The PDK used here is ASAP7 with modified .lib files: the timing, capacitance and power values were changed, while the .lef, .gds and wire RC files are unchanged. All results below are for the modified .lib, and differ from what the original PDK gives.

$ cat src/rtl/stack_game_fsm.sv
// Gameplay controller for the block-stacking game: owns row/score/chances/level,
// generates the level-dependent shift tick, and handles pause, win and lose.
module stack_game_fsm #(
    parameter int NUM_ROWS       = 16,
    parameter int MAX_CHANCES    = 3,
    parameter int SCORE_W        = 8,
    parameter int BASE_PERIOD    = 8,
    parameter int PERIOD_STEP    = 1,
    parameter int MIN_PERIOD     = 2,
    parameter int ROWS_PER_LEVEL = 4,
    localparam int RW = (NUM_ROWS > 1) ? $clog2(NUM_ROWS) : 1,
    localparam int CW = $clog2(MAX_CHANCES + 1)
) (
    input  logic               clk,
    input  logic               reset,
    input  logic               key_place,
    input  logic               key_pause,
    input  logic               overlap_ok,
    output logic               load,
    output logic               shift_en,
    output logic               save_x,
    output logic [RW-1:0]      row,
    output logic [SCORE_W-1:0] score,
    output logic [CW-1:0]      chances,
    output logic [3:0]         level,
    output logic [1:0]         game_status
);

    localparam int PMAX = (BASE_PERIOD > MIN_PERIOD) ? BASE_PERIOD : MIN_PERIOD;
    localparam int TW   = $clog2(PMAX + 1);

    typedef enum logic [3:0] {
        S_START, S_PREP, S_RUN, S_PAUSED, S_JUDGE, S_SUCCESS, S_FAIL, S_WIN, S_LOSE
    } state_t;

    state_t             state_q, state_d;
    logic [RW-1:0]      row_q, row_d;
    logic [SCORE_W-1:0] score_q, score_d;
    logic [CW-1:0]      chances_q, chances_d;
    logic [3:0]         level_q, level_d;
    logic [TW-1:0]      tick_q, tick_d;
    logic               place_q, pause_q, press_q, pause_t_q;
    logic [TW-1:0]      period;
    int                 p_raw;

    always_ff @(posedge clk) begin
        if (reset) begin
            state_q   <= S_START;
            row_q     <= '0;
            score_q   <= '0;
            chances_q <= CW'(MAX_CHANCES);
            level_q   <= '0;
            tick_q    <= '0;
            place_q   <= 1'b0;
            pause_q   <= 1'b0;
            press_q   <= 1'b0;
            pause_t_q <= 1'b0;
        end else begin
            state_q   <= state_d;
            row_q     <= row_d;
            score_q   <= score_d;
            chances_q <= chances_d;
            level_q   <= level_d;
            tick_q    <= tick_d;
            place_q   <= key_place;
            pause_q   <= key_pause;
            press_q   <= key_place & ~place_q;
            pause_t_q <= key_pause & ~pause_q;
        end
    end

    // Shift period shrinks with level down to the floor.
    always_comb begin
        p_raw = BASE_PERIOD - int'(level_q) * PERIOD_STEP;
        if (p_raw < MIN_PERIOD) p_raw = MIN_PERIOD;
        period = TW'(p_raw);
    end

    always_comb begin
        state_d     = state_q;
        row_d       = row_q;
        score_d     = score_q;
        chances_d   = chances_q;
        level_d     = level_q;
        tick_d      = tick_q;
        load        = 1'b0;
        shift_en    = 1'b0;
        save_x      = 1'b0;
        game_status = 2'b01;
        case (state_q)
            S_START: state_d = S_PREP;
            S_PREP: begin
                load    = 1'b1;
                tick_d  = '0;
                state_d = S_RUN;
            end
            S_RUN: begin
                // tick counts 1..P; the pulse fires on the cycle it reaches P
                shift_en = (tick_q >= period);
                tick_d   = shift_en ? TW'(1) : tick_q + 1'b1;
                if (press_q)        state_d = (row_q == '0) ? S_SUCCESS : S_JUDGE;
                else if (pause_t_q) state_d = S_PAUSED;
            end
            S_PAUSED: begin
                game_status = 2'b00;
                if (pause_t_q) state_d = S_RUN;
            end
            S_JUDGE: state_d = overlap_ok ? S_SUCCESS : S_FAIL;
            S_SUCCESS: begin
                save_x = 1'b1;
                if (score_q != '1) score_d = score_q + 1'b1;
                if (row_q == RW'(NUM_ROWS - 1)) begin
                    state_d = S_WIN;
                end else begin
                    row_d = row_q + 1'b1;
                    if (((int'(row_q) + 1) % ROWS_PER_LEVEL == 0) && (level_q != 4'hf))
                        level_d = level_q + 4'd1;
                    state_d = S_PREP;
                end
            end
            S_FAIL: begin
                if (chances_q <= CW'(1)) begin
                    chances_d = '0;
                    state_d   = S_LOSE;
                end else begin
                    chances_d = chances_q - 1'b1;
                    state_d   = S_PREP;
                end
            end
            S_WIN, S_LOSE: begin
                game_status = (state_q == S_WIN) ? 2'b11 : 2'b10;
                if (press_q) begin
                    state_d   = S_START;
                    row_d     = '0;
                    score_d   = '0;
                    level_d   = '0;
                    chances_d = CW'(MAX_CHANCES);
                end
            end
            default: state_d = S_START;
        endcase
    end

    assign row     = row_q;
    assign score   = score_q;
    assign chances = chances_q;
    assign level   = level_q;

endmodule

$ cat config.mk
export PLATFORM = asap7
export DESIGN_NAME = stack_game_fsm
export DESIGN_NICKNAME = d
export VERILOG_FILES = /design/src/rtl/stack_game_fsm.sv
export SDC_FILE = /design/constraint.sdc
export NUM_CORES = 1
export LEC_CHECK = 0
export BC_NLDM_LIB_FILES = /design/modified/asap7sc7p5t_AO_RVT_FF_nldm_211120.lib /design/modified/asap7sc7p5t_INVBUF_RVT_FF_nldm_220122.lib /design/modified/asap7sc7p5t_OA_RVT_FF_nldm_211120.lib /design/modified/asap7sc7p5t_SIMPLE_RVT_FF_nldm_211120.lib /design/modified/asap7sc7p5t_SEQ_RVT_FF_nldm_220123.lib
export BUFFER_PORTS_ARGS = -buffer_cell BUFx2_ASAP7_75t_R
export CAP_MARGIN = 20
export CORE_MARGIN = 2.5
export CORE_UTILIZATION = 48
export CORNER = BC
export DETAILED_ROUTE_END_ITERATION = 6
export PLACE_DENSITY_LB_ADDON = 0.2
export RECOVER_POWER = 100
export SLEW_MARGIN = 30
export SYNTH_ARGS = -nofsm -noshare
export SYNTH_HDL_FRONTEND = slang
export SYNTH_SLANG_ARGS = --single-unit
$ cat constraint.sdc
# times in ps, capacitances in fF
create_clock -name clk -period 290 [get_ports clk]
set_clock_uncertainty 15 [all_clocks]
set_input_delay 58 -clock clk [delete_from_list [all_inputs] [get_ports clk]]
set_output_delay 58 -clock clk [all_outputs]
set_load 2 [all_outputs]
$ cat asap7_excerpts/config.mk
# From asap7/config.mk (excerpt)
# A value set with ?= is a default, which the design's own settings replace.
export DONT_USE_CELLS          = *x1p*_ASAP7* *xp*_ASAP7*
export DONT_USE_CELLS          += SDF* ICG*
export MIN_ROUTING_LAYER       ?= M2
export MIN_CLK_ROUTING_LAYER   ?= M4
export MAX_ROUTING_LAYER       ?= M7
$ cat asap7_excerpts/tech.lef
# From asap7/lef/asap7_tech_1x_201209.lef (excerpt)
LAYER M2
  TYPE ROUTING ;
  DIRECTION HORIZONTAL ;
  WIDTH 0.018 ;
  PITCH 0.045 0.036 ;
END M2
LAYER M3
  TYPE ROUTING ;
  DIRECTION VERTICAL ;
  PITCH 0.036 ;
  WIDTH 0.018 ;
END M3
LAYER M4
  TYPE ROUTING ;
  DIRECTION HORIZONTAL ;
  PITCH 0.048 ;
  WIDTH 0.024 ;
END M4
LAYER M5
  TYPE ROUTING ;
  DIRECTION VERTICAL ;
  PITCH 0.048 ;
  WIDTH 0.024 ;
END M5
LAYER M6
  TYPE ROUTING ;
  DIRECTION HORIZONTAL ;
  PITCH 0.064 ;
  WIDTH 0.032 ;
END M6
LAYER M7
  TYPE ROUTING ;
  DIRECTION VERTICAL ;
  PITCH 0.064 ;
  WIDTH 0.032 ;
  TYPE ROUTING ;
  DIRECTION VERTICAL ;
END M7
# From asap7/lef/asap7sc7p5t_28_R_1x_220121a.lef (excerpt)
SITE asap7sc7p5t
  CLASS CORE ;
  SIZE 0.054 BY 0.270 ;
END asap7sc7p5t
$ cat asap7_excerpts/setRC.tcl
# From asap7/setRC.tcl (excerpt)
# kohm/um and fF/um, for estimates until the routed wires are extracted.
set_layer_rc -layer M2 -resistance 4.62311E-02 -capacitance 1.84542E-01
set_layer_rc -layer M3 -resistance 3.63251E-02 -capacitance 1.53955E-01
set_layer_rc -layer M4 -resistance 2.03083E-02 -capacitance 1.89434E-01
set_layer_rc -layer M5 -resistance 1.93005E-02 -capacitance 1.71593E-01
set_layer_rc -layer M6 -resistance 1.18619E-02 -capacitance 1.76146E-01
set_layer_rc -layer M7 -resistance 1.25311E-02 -capacitance 1.47030E-01
set_wire_rc -signal -resistance 3.23151E-02 -capacitance 1.73323E-01
set_wire_rc -clock -resistance 5.13971E-02 -capacitance 1.44549E-01
$ cat asap7_excerpts/modified/cells.lib
/* modified .lib: these are not the original PDK's values */
/* Excerpt of the modified library that the flow read. Cells: for some kinds of gate, the type with
   the most instances after synthesis of run 1. Some cells of the worst setup path after synthesis
   of run 1 are included. Delay tables are given for some arcs of that path, cut to the rows and
   columns near its slews and loads. Of an arc's conditions, only those that set its delay on the
   path are kept. Further tables are examples, with their first few index points only. Units and
   nominal conditions, the same in each file, are given once. Other cells, attributes and tables are
   omitted. */
/* /design/modified/asap7sc7p5t_AO_RVT_FF_nldm_211120.lib (modified) */
library (asap7sc7p5t_AO_RVT_FF_nldm_211120) {
  delay_model : table_lookup;
  capacitive_load_unit (1,ff);
  leakage_power_unit : "1pW";
  time_unit : "1ps";
  voltage_unit : "1V";
  nom_voltage : 0.77;
  lu_table_template (delay_template_7x7_x1) {
    variable_1 : input_net_transition;
    variable_2 : total_output_net_capacitance;
  }
  power_lut_template (power_template_7x7_x1) {
    variable_1 : input_transition_time;
    variable_2 : total_output_net_capacitance;
  }
  cell (AO21x1_ASAP7_75t_R) {
    area : 0.08748;
    leakage_power () {
      value : 95.9577;
    }
    pin (Y) {
      direction : output;
      function : "(A1 * A2) + (B)";
      max_capacitance : 46.08;
      internal_power () {
        related_pin : "B";
        when : "(!A1 * !A2)";
        rise_power (power_template_7x7_x1) {
          index_1 ("5, 10");
          index_2 ("0.72, 1.44");
          values ( \
            "0.122072, 0.127815", \
            "0.11621, 0.120936" \
          );
        }
      }
    }
    pin (A1) {
      direction : input;
      capacitance : 0.861811;
    }
    pin (A2) {
      direction : input;
      capacitance : 0.8815;
    }
    pin (B) {
      direction : input;
      capacitance : 0.881904;
    }
  }
  cell (AOI211x1_ASAP7_75t_R) {
    area : 0.17496;
    pin (Y) {
      direction : output;
      function : "(!A1 * !B * !C) + (!A2 * !B * !C)";
      max_capacitance : 46.08;
      timing () {
        related_pin : "A2";
        timing_sense : negative_unate;
        timing_type : combinational;
        cell_fall (delay_template_7x7_x1) {
          index_1 ("5, 10, 20");
          index_2 ("1.44, 2.88");
          values ( \
            "15.2079, 21.3386", \
            "16.6753, 22.7489", \
            "19.7486, 25.9536" \
          );
        }
      }
    }
    pin (A1) {
      direction : input;
      capacitance : 1.27292;
    }
    pin (A2) {
      direction : input;
      capacitance : 1.38583;
    }
    pin (B) {
      direction : input;
      capacitance : 1.35535;
    }
    pin (C) {
      direction : input;
      capacitance : 1.47296;
    }
  }
}
/* /design/modified/asap7sc7p5t_INVBUF_RVT_FF_nldm_220122.lib (modified) */
library (asap7sc7p5t_INVBUF_RVT_FF_nldm_211120) {
  lu_table_template (delay_template_7x7_x1) {
    variable_1 : input_net_transition;
    variable_2 : total_output_net_capacitance;
  }
  cell (BUFx2_ASAP7_75t_R) {
    area : 0.0729;
    leakage_power () {
      value : 86.9786;
    }
    pin (Y) {
      direction : output;
      function : "A";
      max_capacitance : 92.16;
      timing () {
        related_pin : "A";
        timing_sense : positive_unate;
        timing_type : combinational;
        cell_rise (delay_template_7x7_x1) {
          index_1 ("5, 10, 20");
          index_2 ("5.76, 11.52");
          values ( \
            "20.7867, 29.1675", \
            "22.4483, 30.8276", \
            "25.3729, 33.751" \
          );
        }
      }
    }
    pin (A) {
      direction : input;
      capacitance : 0.698221;
    }
  }
  cell (INVx1_ASAP7_75t_R) {
    area : 0.04374;
    leakage_power () {
      value : 19.8959;
    }
    pin (Y) {
      direction : output;
      function : "!A";
      max_capacitance : 46.08;
      timing () {
        related_pin : "A";
        timing_sense : negative_unate;
        timing_type : combinational;
        cell_rise (delay_template_7x7_x1) {
          index_1 ("5, 10, 20");
          index_2 ("0.72, 1.44");
          values ( \
            "5.19954, 7.1766", \
            "6.6792, 8.86013", \
            "8.7732, 11.6701" \
          );
        }
      }
    }
    pin (A) {
      direction : input;
      capacitance : 0.793111;
    }
  }
}
/* /design/modified/asap7sc7p5t_OA_RVT_FF_nldm_211120.lib (modified) */
library (asap7sc7p5t_OA_RVT_FF_nldm_211120) {
  lu_table_template (delay_template_7x7_x1) {
    variable_1 : input_net_transition;
    variable_2 : total_output_net_capacitance;
  }
  cell (OA21x2_ASAP7_75t_R) {
    area : 0.10206;
    leakage_power () {
      value : 142.072;
    }
    pin (Y) {
      direction : output;
      function : "(A1 * B) + (A2 * B)";
      max_capacitance : 92.16;
    }
    pin (A1) {
      direction : input;
      capacitance : 0.822415;
    }
    pin (A2) {
      direction : input;
      capacitance : 0.862492;
    }
    pin (B) {
      direction : input;
      capacitance : 0.846307;
    }
  }
  cell (OA222x2_ASAP7_75t_R) {
    area : 0.17496;
    pin (Y) {
      direction : output;
      function : "(A1 * B1 * C1) + (A1 * B1 * C2) + (A1 * B2 * C1) + (A1 * B2 * C2) + (A2 * B1 * C1) + (A2 * B1 * C2) + (A2 * B2 * C1) + (A2 * B2 * C2)";
      max_capacitance : 92.16;
      timing () {
        related_pin : "A2";
        timing_sense : positive_unate;
        timing_type : combinational;
        when : "(!A1 * !B1 * B2 * !C1 * C2)";
        cell_rise (delay_template_7x7_x1) {
          index_1 ("5, 10");
          index_2 ("1.44, 2.88, 5.76");
          values ( \
            "26.7042, 30.039, 35.4759", \
            "28.1026, 31.4352, 36.8734" \
          );
        }
      }
    }
    pin (A1) {
      direction : input;
      capacitance : 0.868288;
    }
    pin (A2) {
      direction : input;
      capacitance : 0.81045;
    }
    pin (B1) {
      direction : input;
      capacitance : 0.80881;
    }
    pin (B2) {
      direction : input;
      capacitance : 0.748231;
    }
    pin (C1) {
      direction : input;
      capacitance : 0.813479;
    }
    pin (C2) {
      direction : input;
      capacitance : 0.769071;
    }
  }
}
/* /design/modified/asap7sc7p5t_SIMPLE_RVT_FF_nldm_211120.lib (modified) */
library (asap7sc7p5t_SIMPLE_RVT_FF_nldm_250407) {
  lu_table_template (delay_template_7x7) {
    variable_1 : input_net_transition;
    variable_2 : total_output_net_capacitance;
  }
  power_lut_template (power_template_7x7) {
    variable_1 : input_transition_time;
    variable_2 : total_output_net_capacitance;
  }
  cell (AND3x1_ASAP7_75t_R) {
    area : 0.08748;
    cell_leakage_power : 52.8755;
    leakage_power () {
      value : 52.8755;
    }
    pin (Y) {
      direction : output;
      function : "(A * B * C)";
      max_capacitance : 46.08;
      timing () {
        related_pin : "A";
        timing_sense : positive_unate;
        timing_type : combinational;
        cell_rise (delay_template_7x7) {
          index_1 ("5, 10, 20");
          index_2 ("0.72, 1.44");
          values ( \
            "16.3551, 19.0132", \
            "17.659, 20.3023", \
            "20.2435, 22.9007" \
          );
        }
      }
    }
    pin (A) {
      direction : input;
      capacitance : 0.646789;
    }
    pin (B) {
      direction : input;
      capacitance : 0.606323;
    }
    pin (C) {
      direction : input;
      capacitance : 0.638963;
    }
  }
  cell (MAJx2_ASAP7_75t_R) {
    area : 0.13122;
    cell_leakage_power : 157.536;
    leakage_power () {
      value : 157.536;
    }
    pin (Y) {
      direction : output;
      function : "(A * B) + (A * C) + (B * C)";
      max_capacitance : 92.16;
      timing () {
        related_pin : "C";
        timing_sense : positive_unate;
        timing_type : combinational;
        when : "(A * !B)";
        cell_rise (delay_template_7x7) {
          index_1 ("10, 20");
          index_2 ("1.44, 2.88, 5.76");
          values ( \
            "18.796, 21.4603, 26.0131", \
            "20.7769, 23.445, 27.9954" \
          );
        }
      }
    }
    pin (A) {
      direction : input;
      capacitance : 0.660089;
    }
    pin (B) {
      direction : input;
      capacitance : 1.2507;
    }
    pin (C) {
      direction : input;
      capacitance : 1.07706;
    }
  }
  cell (NAND2x1_ASAP7_75t_R) {
    area : 0.08748;
    cell_leakage_power : 46.0044;
    leakage_power () {
      value : 46.0044;
    }
    pin (Y) {
      direction : output;
      function : "(!A) + (!B)";
      max_capacitance : 46.08;
      timing () {
        related_pin : "A";
        timing_sense : negative_unate;
        timing_type : combinational;
        cell_rise (delay_template_7x7) {
          index_1 ("5, 10");
          index_2 ("0.72, 1.44");
          values ( \
            "5.19581, 6.53732", \
            "6.29397, 7.64349" \
          );
        }
      }
    }
    pin (A) {
      direction : input;
      capacitance : 1.28399;
    }
    pin (B) {
      direction : input;
      capacitance : 1.28585;
    }
  }
  cell (NOR2x1_ASAP7_75t_R) {
    area : 0.08748;
    cell_leakage_power : 50.4602;
    leakage_power () {
      value : 50.4602;
    }
    pin (Y) {
      direction : output;
      function : "(!A * !B)";
      max_capacitance : 46.08;
      timing () {
        related_pin : "A";
        timing_sense : negative_unate;
        timing_type : combinational;
        cell_rise (delay_template_7x7) {
          index_1 ("5, 10, 20");
          index_2 ("0.72, 1.44");
          values ( \
            "6.86443, 8.7756", \
            "8.09743, 10.0696", \
            "9.68593, 12.0373" \
          );
        }
      }
      internal_power () {
        related_pin : "B";
        rise_power (power_template_7x7) {
          index_1 ("5, 10");
          index_2 ("0.72, 1.44, 2.88");
          values ( \
            "0.355494, 0.363709, 0.370317", \
            "0.34636, 0.353173, 0.362152" \
          );
        }
      }
    }
    pin (A) {
      direction : input;
      capacitance : 1.52522;
    }
    pin (B) {
      direction : input;
      capacitance : 1.54587;
    }
  }
  cell (OR2x2_ASAP7_75t_R) {
    area : 0.08748;
    pin (Y) {
      direction : output;
      function : "(A) + (B)";
      max_capacitance : 92.16;
      timing () {
        related_pin : "A";
        timing_sense : positive_unate;
        timing_type : combinational;
        cell_rise (delay_template_7x7) {
          index_1 ("10, 20, 40");
          index_2 ("1.44, 2.88");
          values ( \
            "9.18975, 10.5523", \
            "10.8958, 12.2583", \
            "13.368, 14.7575" \
          );
        }
      }
    }
    pin (A) {
      direction : input;
      capacitance : 0.591343;
    }
    pin (B) {
      direction : input;
      capacitance : 0.589203;
    }
  }
  cell (OR3x1_ASAP7_75t_R) {
    area : 0.08748;
    cell_leakage_power : 40.7718;
    leakage_power () {
      value : 40.7718;
    }
    pin (Y) {
      direction : output;
      function : "(A) + (B) + (C)";
      max_capacitance : 46.08;
    }
    pin (A) {
      direction : input;
      capacitance : 0.673306;
    }
    pin (B) {
      direction : input;
      capacitance : 0.631583;
    }
    pin (C) {
      direction : input;
      capacitance : 0.665656;
    }
  }
  cell (XNOR2x2_ASAP7_75t_R) {
    area : 0.16038;
    cell_leakage_power : 166.714;
    leakage_power () {
      value : 166.714;
    }
    pin (Y) {
      direction : output;
      function : "(A * B) + (!A * !B)";
      max_capacitance : 92.16;
      timing () {
        related_pin : "A";
        timing_sense : non_unate;
        timing_type : combinational;
        cell_rise (delay_template_7x7) {
          index_1 ("5, 10, 20");
          index_2 ("1.44, 2.88, 5.76");
          values ( \
            "16.5882, 18.4022, 21.6588", \
            "17.5126, 19.3308, 22.5842", \
            "19.1303, 20.9462, 24.208" \
          );
        }
      }
    }
    pin (A) {
      direction : input;
      capacitance : 1.48267;
    }
    pin (B) {
      direction : input;
      capacitance : 1.38965;
    }
  }
}
/* /design/modified/asap7sc7p5t_SEQ_RVT_FF_nldm_220123.lib (modified) */
library (asap7sc7p5t_SEQ_RVT_FF_nldm_220123) {
  lu_table_template (delay_template_7x7) {
    variable_1 : input_net_transition;
    variable_2 : total_output_net_capacitance;
  }
  power_lut_template (passive_power_template_7x1) {
    variable_1 : input_transition_time;
  }
  cell (DFFHQNx1_ASAP7_75t_R) {
    area : 0.2916;
    leakage_power () {
      value : 85.8979;
    }
    pin (QN) {
      direction : output;
      function : "IQN";
      max_capacitance : 46.08;
      timing () {
        related_pin : "CLK";
        timing_sense : non_unate;
        timing_type : rising_edge;
        cell_rise (delay_template_7x7) {
          index_1 ("5, 10");
          index_2 ("0.72, 1.44, 2.88");
          values ( \
            "20.5905, 22.6226, 25.9451", \
            "21.55, 23.5578, 26.884" \
          );
        }
      }
    }
    pin (CLK) {
      direction : input;
      capacitance : 0.54811;
      internal_power () {
        when : "(!D * !QN)";
        fall_power (passive_power_template_7x1) {
          index_1 ("5, 10, 20");
          values ( \
            "0.416065, 0.412706, 0.409717" \
          );
        }
      }
    }
    pin (D) {
      direction : input;
      capacitance : 0.652417;
    }
    ff (IQN,IQNN) {
      clocked_on : "CLK";
      next_state : "!D";
    }
  }
}
(results with the modified .lib)
Cells and area after synthesis of run 1, for the excerpt's cell types
{"lib_cell": "DFFHQNx1", "n": 30, "total_area_um2": 8.748}
{"lib_cell": "INVx1", "n": 29, "total_area_um2": 1.268}
{"lib_cell": "AO21x1", "n": 16, "total_area_um2": 1.400}
{"lib_cell": "NOR2x1", "n": 16, "total_area_um2": 1.400}
{"lib_cell": "OR3x1", "n": 15, "total_area_um2": 1.312}
{"lib_cell": "AND3x1", "n": 13, "total_area_um2": 1.137}
{"lib_cell": "OA21x2", "n": 12, "total_area_um2": 1.225}
{"lib_cell": "NAND2x1", "n": 12, "total_area_um2": 1.050}
{"lib_cell": "BUFx2", "n": 12, "total_area_um2": 0.875}
{"lib_cell": "OR2x2", "n": 8, "total_area_um2": 0.700}
{"lib_cell": "AOI211x1", "n": 1, "total_area_um2": 0.175}
{"lib_cell": "OA222x2", "n": 1, "total_area_um2": 0.175}
{"lib_cell": "XNOR2x2", "n": 1, "total_area_um2": 0.160}
{"lib_cell": "MAJx2", "n": 1, "total_area_um2": 0.131}
{"lib_cell": "types not in the excerpt (21)", "n": 70, "total_area_um2": 7.582}
{"lib_cell": "all cells", "n": 237, "total_area_um2": 27.338}

Cell delays on the worst setup path before layout of run 1
OpenSTA, ideal clock, no wires.
{"block": "synth_path_start", "kind": "flip-flop to output port", "launch_clock_arrival_ps": 0.0}
{"lib_cell": "DFFHQNx1", "pins": "CLK->QN", "edge_in_out": "rise->rise", "in_slew_ps": 0.0, "fanout": 1, "load_fF": 0.70, "arc_delay_ps": 19.6, "t_out_ps": 19.6}
{"lib_cell": "BUFx2", "pins": "A->Y", "edge_in_out": "rise->rise", "in_slew_ps": 7.6, "fanout": 9, "load_fF": 8.22, "arc_delay_ps": 25.2, "t_out_ps": 44.8}
{"lib_cell": "OR2x2", "pins": "A->Y", "edge_in_out": "rise->rise", "in_slew_ps": 29.4, "fanout": 1, "load_fF": 0.86, "arc_delay_ps": 11.5, "t_out_ps": 56.3}
{"lib_cell": "OA21x2", "pins": "A2->Y", "edge_in_out": "rise->rise", "in_slew_ps": 4.0, "fanout": 1, "load_fF": 0.80, "arc_delay_ps": 14.9, "t_out_ps": 71.2}
{"lib_cell": "OA222x2", "pins": "A2->Y", "edge_in_out": "rise->rise", "in_slew_ps": 7.8, "fanout": 2, "load_fF": 2.91, "arc_delay_ps": 30.9, "t_out_ps": 102.1}
{"lib_cell": "MAJx2", "pins": "C->Y", "edge_in_out": "rise->rise", "in_slew_ps": 17.1, "fanout": 2, "load_fF": 2.80, "arc_delay_ps": 22.7, "t_out_ps": 124.8}
{"lib_cell": "AOI211x1", "pins": "A2->Y", "edge_in_out": "rise->fall", "in_slew_ps": 13.8, "fanout": 1, "load_fF": 2.00, "arc_delay_ps": 20.2, "t_out_ps": 145.0}
{"block": "synth_capture", "arrival_ps": 145.0, "t_required_ps": 217.0, "path_slack_ps": 72.0}

(results with the modified .lib)
==> results.sh, run 1 <==
export IMPL_r2r_slack_ps=67
export IMPL_syn_nets=242
export IMPL_synth_area_per_cell_um2=0.115
export IMPL_post_cts_setup_buffer_count=0
export IMPL_startpoint_type="flop"
export IMPL_core_area_um2=54.7
export IMPL_worstPathArrival_ps=201
export IMPL_max_stage_delay_ps=40
export IMPL_final_cells=311
export IMPL_first_global_vias=1849
export IMPL_setup_violations_final=0
export IMPL_place_inst=303
export IMPL_fin_crit_sh=0.945
export IMPL_post_route_min_period_ps=274
export IMPL_yosys_most_used_dff="DFFHQNx1"
export IMPL_wirelength_um=543
export IMPL_hpwl_um=410
export IMPL_area_delta_synth_final_pct=11.3
export IMPL_status="finished clean"
export IMPL_cp_required_ps=217
export IMPL_holdCritPathClass="reg -> reg"
export IMPL_p_int_w=0.000221
export IMPL_power_frac_comb=0.346
export IMPL_fin_hold_ws_ps=8.80
export IMPL_hold_start="place_q"
export IMPL_antenna_cells=0
export IMPL_vias_per_cell=6.58
export IMPL_drc=0
export IMPL_die_y_um=12.5
export IMPL_crit_chain="OR2x2, OA21x2, OA222x2, MAJx2, AOI211x1, BUFx2"
export IMPL_ios=28
export IMPL_synth_top_area_cell="DFFHQNx1"
export IMPL_worst_pin_slew_ps=102
export IMPL_initial_core_util=0.500
export IMPL_switching_power_w=0.000184
export IMPL_wl_per_cell_um=1.75
export IMPL_clockPowerShare=0.323
export IMPL_synth_common_cells="DFFHQNx1 (30), INVx1 (29), AO21x1 (16), NOR2x1 (16), OR3x1 (15)"
export IMPL_final_area_um2=30.4
export IMPL_cellLeakagePower_nw=16.4
export IMPL_slew_viol_final=0
export IMPL_synth_top_area_frac=0.320
export IMPL_ys_ff_latch=30
export IMPL_crit_slowest_cell="DFFHQNx1"
export IMPL_r2r_worst_path_cells=6
export IMPL_grt_max_degree=19
export IMPL_p_per_area_mw_per_mm2=13300
export IMPL_fmax_mhz=3650
export IMPL_first_pass_iters=2
export IMPL_globalplace_congestion=0.517
export IMPL_timing_hold_violations_final=0
export IMPL_relSlewSlack=0.682
export IMPL_post_cts_resized=0
export IMPL_yosysMostFrequentCell="DFFHQNx1"
export IMPL_io_buffers=27
export IMPL_die_area_um2=157
export IMPL_htree_levels=2
export IMPL_synth_cell_types=35
export IMPL_grt_total_usage=0.0414
export IMPL_cts_max_path_buffers=2
export IMPL_endpoint_kind="primary output"
export IMPL_clock_tree_root_cell="BUFx2"
export IMPL_tritoncts="built"
export IMPL_vias=2045
export IMPL_r2r_start="state_q[1]"
export IMPL_cts_buffers=5
export IMPL_worst_path_buf_inv=1
export IMPL_ir_worst_vdd_mv=2.39
export IMPL_clk_latency_ps=42
export IMPL_cp_max_fo=9
export IMPL_overflow=0
export IMPL_min_delay_path_depth=1
export IMPL_synthTopCellsByArea="DFFHQNx1 (32%), AO21x1 (5.1%), NOR2x1 (5.1%), OR3x1 (4.8%), INVx1 (4.6%)"
export IMPL_worstSetupPathType="reg -> out"
export IMPL_pwr_share_seq=0.330
export IMPL_ys_seq_area_frac=0.320
export IMPL_nNetsFinal=261
export IMPL_grt_pass1_wl_um=877
export IMPL_maxCapViolCount=0
export IMPL_drive_gt1_frac=0.300
export IMPL_syn_area_um2=27.3
export IMPL_holdPathEnd="press_q"
export IMPL_rr_endpoint="row[1]"
export IMPL_hold_buffers=0
export IMPL_synthArstFlopShare=0
export IMPL_crit_family="compound AO/OA/AOI/OAI gates"
export IMPL_antenna_left=0
export IMPL_die_w_um=12.5
export IMPL_num_rows=27
export IMPL_synth_warnings=1
export IMPL_rsz0062_at_grt="false"
export IMPL_setup_tns_ps=0
export IMPL_drt_iter0_drc=60
export IMPL_clock_sinks=30
export IMPL_switching_share=0.454
export IMPL_syn_inst=237
export IMPL_placed_area_um2=29.6
export IMPL_path_clk_slew_ps=25
worst max path at each step:
stage,from,endpoint,slack (ps),cells after the start
finish,level[0],shift_en,16,6
global route,level[0],shift_en,11,6
CTS,level[0],shift_en,15,6
detailed placement,level[0],shift_en,63,6
global placement,level[0],shift_en,64,6
floorplan,level[0],shift_en,72,6
state kept, by name, summed over array words and instances (netlist names):
name	flops
chances	2
level	4
pause_q	1
pause_t_q	1
place_q	1
press_q	1
row	4
score	8
state_q	4
tick_q	4
stage by stage:
step / util / setup slack, ps / total power [W]
global placement: 0.541 / 63.7 / 0.000279
global route: 0.556 / 10.8 / 0.000421
floorplan: - / 72.0 / 0.000272
detailed placement: 0.541 / 62.6 / 0.000278
finish: 0.556 / 15.9 / 0.000405
CTS: 0.557 / 15.3 / 0.000407
cells by family after synthesis:
kind of cell,Yosys count,share of synthesized area
AOI/OAI and AO/OA,61,0.244
xor gates and xnor gates,1,0.00587
adders and majority gates,1,0.00480
buffers and inverters,49,0.108
DFF,30,0.320
and+or+nand+nor,95,0.318
power groups by stage:
stage	Sequential, W	Clock (W)	Combinational, W
finish	0.000134	0.000131	0.000140
global route	0.000136	0.000137	0.000148
CTS	0.000134	0.000132	0.000142
detailed placement	0.000137	0	0.000141
global placement	0.000138	0	0.000141
floorplan	0.000117	0	0.000155
area by class of cell:
class | count | area, um^2
Tap cell | 54 | 1.57
Fill cell | 321 | 24.3
Multi-Input combinational cell | 158 | 15.6
Sequential cell | 30 | 8.75
Clock inverter | 1 | 0.0729
Timing Repair Buffer | 29 | 2.13
Inverter | 32 | 1.43
Clock buffer | 7 | 0.831
cell usage in the layout, fill, tap and decap left out, types with 2 or more instances in the layout:
cell type,instances
BUFx2,33
INVx1,31
DFFHQNx1,30
NOR2x1,16
AO21x1,16
OR3x1,15
AND3x1,14
NAND2x1,12
OA21x2,12
AOI21x1,10
AND2x2,9
OAI21x1,9
OR2x2,8
OR4x1,8
AND4x1,7
OA211x2,4
AO32x1,4
AO22x1,3
INVx3,2
OR3x2,2
AND5x1,2
BUFx12,2
per-layer routing:
| metal | wire, um | global-route usage | vias up |
|---|---|---|---|
| M1 | - | - | 854 |
| M2 | 222 | 0.0911 | 1084 |
| M3 | 254 | 0.0758 | 86 |
| M4 | 52 | 0.0222 | 21 |
| M5 | 14 | 0.0123 | 0 |
| M6 | 0 | 0 | 0 |
| M7 | 0 | 0 | - |
(Power assumes the default switching activity.)
==> run 2, diff against run 1 <==
--- a/config.mk
+++ b/config.mk
@@ -6,14 +6,13 @@
 export NUM_CORES = 1
 export LEC_CHECK = 0
 export BC_NLDM_LIB_FILES = /design/modified/asap7sc7p5t_AO_RVT_FF_nldm_211120.lib /design/modified/asap7sc7p5t_INVBUF_RVT_FF_nldm_220122.lib /design/modified/asap7sc7p5t_OA_RVT_FF_nldm_211120.lib /design/modified/asap7sc7p5t_SIMPLE_RVT_FF_nldm_211120.lib /design/modified/asap7sc7p5t_SEQ_RVT_FF_nldm_220123.lib
-export BUFFER_PORTS_ARGS = -buffer_cell BUFx2_ASAP7_75t_R
 export CAP_MARGIN = 20
 export CORE_MARGIN = 2.5
 export CORE_UTILIZATION = 48
 export CORNER = BC
 export DETAILED_ROUTE_END_ITERATION = 6
+export DONT_BUFFER_PORTS = 1
 export PLACE_DENSITY_LB_ADDON = 0.2
-export RECOVER_POWER = 100
 export SLEW_MARGIN = 30
 export SYNTH_ARGS = -nofsm -noshare
 export SYNTH_HDL_FRONTEND = slang
(results with the modified .lib)
==> results.sh, run 2 (synthesized netlist as in run 1, its figures left out) <==
export IMPL_status="finished clean"
export IMPL_first_global_vias=1726
export IMPL_maxCapViolCount=0
export IMPL_cp_max_fo=8
export IMPL_placed_area_um2=27.5
export IMPL_area_delta_synth_final_pct=4.96
export IMPL_crit_slowest_cell="DFFHQNx1"
export IMPL_wl_per_cell_um=1.91
export IMPL_ios=28
export IMPL_route_m3_wl_um=248
export IMPL_num_rows=27
export IMPL_clock_tree_root_cell="BUFx2"
export IMPL_post_route_min_period_ps=261
export IMPL_initial_core_util=0.500
export IMPL_startpoint_type="flop"
export IMPL_cellLeakagePower_nw=14.8
export IMPL_fill_cells=307
export IMPL_wl_m2_um=204
export IMPL_cts_max_path_buffers=2
export IMPL_final_common_cell="DFFHQNx1"
export IMPL_overflow=0
export IMPL_worstPathArrival_ps=188
export IMPL_setup_tns_ps=0
export IMPL_globalplace_congestion=0.519
export IMPL_slew_viol_final=0
export IMPL_setup_violations_final=0
export IMPL_fin_crit_sh=0.899
export IMPL_largest_reg_flops=8
export IMPL_grt_pass1_wl_um=873
export IMPL_p_int_w=0.000209
export IMPL_crit_chain="NAND2x1, OA21x2, OA222x2, MAJx2, AOI211x1"
export IMPL_first_pass_iters=4
export IMPL_nNetsFinal=237
export IMPL_timing_hold_violations_final=0
export IMPL_vias=1990
export IMPL_clockPowerShare=0.317
export IMPL_final_cell_mix="DFFHQNx1 (30), INVx1 (29), NOR2x1 (16), AO21x1 (16), OR3x1 (15)"
export IMPL_cts_buffers=5
export IMPL_die_y_um=12.5
export IMPL_io_buffers=0
export IMPL_fmax_mhz=3830
export IMPL_die_area_um2=157
export IMPL_core_area_um2=54.7
export IMPL_clock_sinks=30
export IMPL_drt_iter0_drc=72
export IMPL_max_stage_delay_ps=39
export IMPL_die_w_um=12.5
export IMPL_worst_pin_slew_ps=101
export IMPL_rsz0062_at_grt="false"
export IMPL_wl_m4_um=74
export IMPL_power_frac_comb=0.341
export IMPL_cp_required_ps=217
export IMPL_worstSetupPathType="reg -> out"
export IMPL_grt_total_usage=0.0414
export IMPL_htree_levels=2
export IMPL_hpwl_um=413
export IMPL_path_clk_slew_ps=27
export IMPL_ir_worst_vdd_mv=2.32
export IMPL_drive_gt1_frac=0.240
export IMPL_drc=0
export IMPL_vias_per_cell=6.93
export IMPL_relSlewSlack=0.686
export IMPL_pwr_share_seq=0.343
export IMPL_holdCritPathClass="in -> reg"
export IMPL_switching_power_w=0.000182
export IMPL_power_w=0.000391
export IMPL_final_area_um2=28.7
export IMPL_switching_share=0.466
export IMPL_grt_max_degree=19
export IMPL_clk_latency_ps=43
export IMPL_antenna_cells=0
export IMPL_tritoncts="built"
export IMPL_wirelength_um=548
export IMPL_antenna_left=0
export IMPL_endpoint_kind="primary output"
export IMPL_finish_utilization=0.524
export IMPL_p_per_area_mw_per_mm2=13600
-- run 2: cell count changes in the layout (fill, tap and decap cells not counted) --
cell	previous run	this run
AND3x2	0	1
BUFx8	0	1
INVx1	31	29
INVx4	0	2
INVx3	2	1
BUFx12	2	1
BUFx2	33	9
INVx2	0	1
AND3x1	14	13
-- run 2: through the flow --
| step | hold WS, ps | instances | setup slack (ps) |
|---|---|---|---|
| 3_5_place_dp | 8.24 | 275 | 75.7 |
| 2_1_floorplan | 7.97 | 237 | 72.0 |
| 6_report | 4.41 | 287 | 29.2 |
| 3_3_place_gp | 8.23 | 275 | 76.6 |
| 5_1_grt | 1.16 | 287 | 22.6 |
| 4_1_cts | 0.674 | 285 | 28.1 |
-- run 2: critical path: cells and delay by family, from the launching register on --
family	cells	cell delay (ps)
compound gates	3	70
flops	1	39
fa+ha+maj	1	23
simple gates	1	11
-- run 2: final cells by class --
type / instances / area [um^2] / share of cell area
clock inverter: 1 / 0.0875 / 0.00305
multi-input combinational: 158 / 15.6 / 0.545
timing repair buffer: 5 / 0.379 / 0.0132
tap: 54 / 1.57 / 0.0549
inverter: 32 / 1.49 / 0.0518
clock buffer: 7 / 0.773 / 0.0269
sequential: 30 / 8.75 / 0.305
-- run 2: what timing repair did --
item,4_1_cts,5_1_grt
endpoints found under the hold margin,6,2
hold buffers,2,2
gates resized for setup,0,0
setup buffers,0,0
-- run 2: metal layers --
| layer | part of all wire | vias to the layer above | global-route usage |
|---|---|---|---|
| M7 | 0 | - | 0 |
| M1 | - | 806 | - |
| M3 | 0.45 | 113 | 0.0752 |
| M4 | 0.14 | 22 | 0.0267 |
| M2 | 0.37 | 1049 | 0.0878 |
| M6 | 0 | 0 | 0 |
| M5 | 0.036 | 0 | 0.0128 |
-- run 2: power by group through the flow --
stage          combinational [W]  clock [W]  sequential [W]
2_1_floorplan           0.000155          0        0.000117
3_3_place_gp            0.000131          0        0.000138
3_5_place_dp            0.000131          0        0.000137
4_1_cts                 0.000133   0.000126        0.000134
5_1_grt                 0.000141   0.000131        0.000136
6_report                0.000133   0.000124        0.000134
-- run 2: path summary, 6_finish.rpt --
path                            slack [ps]   endpoint        from  depth (start not counted)
worst max-delay path                    29   shift_en    level[2]                          5
worst min register to register           9    press_q     place_q                          1
worst min-delay path                     4    pause_q   key_pause                          1
worst max register to register          75  tick_q[1]  state_q[1]                          6
==> run 3, diff against run 2 <==
==> constraint.sdc (replaced) <==
# times in ps, capacitances in fF
create_clock -name clk -period 230 [get_ports clk]
set_clock_uncertainty 15 [all_clocks]
set_input_delay 46 -clock clk [delete_from_list [all_inputs] [get_ports clk]]
set_output_delay 46 -clock clk [all_outputs]
set_load 2 [all_outputs]
(results with the modified .lib)
==> results.sh, run 3 (synthesized netlist as in run 1, its figures left out) <==
export IMPL_final_common_cell="INVx1"
export IMPL_io_buffers=0
export IMPL_clockPowerShare=0.303
export IMPL_num_rows=27
export IMPL_slew_viol_final=0
export IMPL_globalplace_congestion=0.534
export IMPL_cts_max_path_buffers=2
export IMPL_pwr_share_seq=0.329
export IMPL_worst_pin_slew_ps=58.0
export IMPL_violations="setup timing"
export IMPL_rsz0062_at_grt="true"
export IMPL_finish_utilization=0.553
export IMPL_clock_sinks=30
export IMPL_wirelength_um=573
export IMPL_overflow=0
export IMPL_clock_tree_root_cell="BUFx2"
export IMPL_switching_share=0.456
export IMPL_setup_tns_ps=-0.677
export IMPL_place_inst=280
export IMPL_tritoncts="built"
export IMPL_antenna_left=0
export IMPL_final_cells=303
export IMPL_relSlewSlack=0.819
export IMPL_die_area_um2=157
export IMPL_first_global_vias=1906
export IMPL_setup_violations_final=1
export IMPL_ios=28
export IMPL_power_frac_comb=0.368
export IMPL_post_route_min_period_ps=231
export IMPL_power_w=0.000511
export IMPL_largest_reg_flops=8
export IMPL_cts_buffers=5
export IMPL_timing_hold_violations_final=0
export IMPL_vias_per_cell=6.79
export IMPL_clk_latency_ps=42
export IMPL_fmax_mhz=4340
export IMPL_hold_start="key_pause"
export IMPL_initial_core_util=0.500
export IMPL_wl_per_cell_um=1.89
export IMPL_nNetsFinal=253
export IMPL_first_pass_iters=3
export IMPL_core_area_um2=54.7
export IMPL_maxCapViolCount=0
export IMPL_drive_gt1_frac=0.333
export IMPL_drc=0
export IMPL_cp_max_fo=5
export IMPL_cellLeakagePower_nw=17.3
export IMPL_worstSetupPathType="reg -> out"
export IMPL_startpoint_type="flop"
export IMPL_holdCritPathClass="in -> reg"
export IMPL_path_clk_slew_ps=25
export IMPL_cp_startpoint="tick_q[0]"
export IMPL_drt_iter0_drc=41
export IMPL_cp_required_ps=169
export IMPL_ir_worst_vdd_mv=2.81
export IMPL_final_cell_mix="INVx1 (27), DFFHQNx1 (22), BUFx3 (17)"
export IMPL_setup_slack_ps=-0.677
export IMPL_grt_max_degree=12
export IMPL_switching_power_w=0.000233
export IMPL_r2r_start="state_q[1]"
export IMPL_final_area_um2=30.3
export IMPL_grt_total_usage=0.0432
export IMPL_antenna_cells=0
export IMPL_die_w_um=12.5
export IMPL_p_per_area_mw_per_mm2=16900
export IMPL_hpwl_um=422
export IMPL_worstPathArrival_ps=170
export IMPL_fin_crit_sh=1.00
export IMPL_die_y_um=12.5
export IMPL_vias=2057
export IMPL_fill_cells=325
export IMPL_htree_levels=2
export IMPL_placed_area_um2=28.0
export IMPL_p_int_w=0.000278
export IMPL_endpoint_kind="primary output"
export IMPL_area_delta_synth_final_pct=10.8
export IMPL_status="complete, but fails checks"
export IMPL_grt_pass1_wl_um=910
run 3: changes by cell type in the layout (fill, tap and decap cells not counted), sizes merged:
cell and change:
BUF +17, INV -1
run 3: cell type report:
| class | count | area [um^2] | share of cell area |
|---|---|---|---|
| Timing Repair Buffer | 21 | 1.78 | 0.0587 |
| Multi-Input combinational cell | 158 | 15.7 | 0.519 |
| Clock buffer | 8 | 0.846 | 0.0279 |
| Inverter | 32 | 1.52 | 0.0501 |
| Tap cell | 54 | 1.57 | 0.0520 |
| Sequential cell | 30 | 8.86 | 0.293 |
run 3: path summary, 6_finish.rpt:
path / end / slack [ps] / cells past startpoint
setup / recovery: shift_en / -0.7 / 5
hold / removal: pause_t_q / 4 / 2
setup reg to reg: row[1] / 20 / 6
hold reg to reg: pause_t_q / 7 / 1
run 3: per-stage QoR:
step | hold slack, ps | worst slack [ps]
finish | 4.48 | -0.677
global route | 1.59 | -8.45
CTS | 2.30 | -3.39
detailed placement | 8.41 | 17.8
global placement | 8.20 | 19.8
floorplan | 7.97 | 24.0
run 3: repair_timing:
| action | CTS | global route |
|---|---|---|
| setup buffers | 7 | 4 |
| hold buffers | 4 | 0 |
| gates resized for setup | 10 | 1 |
| hold endpoints to repair | 12 | 0 |
| pin swaps | 2 | 0 |
| cloned | 0 | 0 |
| endpoints found under the setup margin | 2 | 2 |
run 3: worst max-delay path, cell delays in order (launching register included):
cell and delay (ps):
DFFHQNx2 31, OR2x2 9, OA21x2 15, OA222x2 28
MAJx2 22, AOI211x1 20
run 3: power groups by stage:
stage	clock [W]	combinational, W	sequential [W]
floorplan	0	0.000196	0.000148
global placement	0	0.000171	0.000174
detailed placement	0	0.000171	0.000173
CTS	0.000158	0.000188	0.000167
global route	0.000164	0.000196	0.000170
finish	0.000155	0.000188	0.000168
run 3: metal layers:
layer / wire [um] / vias to the layer above / track usage / share of wire
M6: 0 / 0 / 0 / 0
M5: 18 / 0 / 0.0141 / 0.031
M2: 216 / 1090 / 0.0873 / 0.38
M7: 0 / - / 0 / 0
M3: 272 / 108 / 0.0829 / 0.47
M4: 66 / 21 / 0.0262 / 0.12
M1: - / 838 / - / -
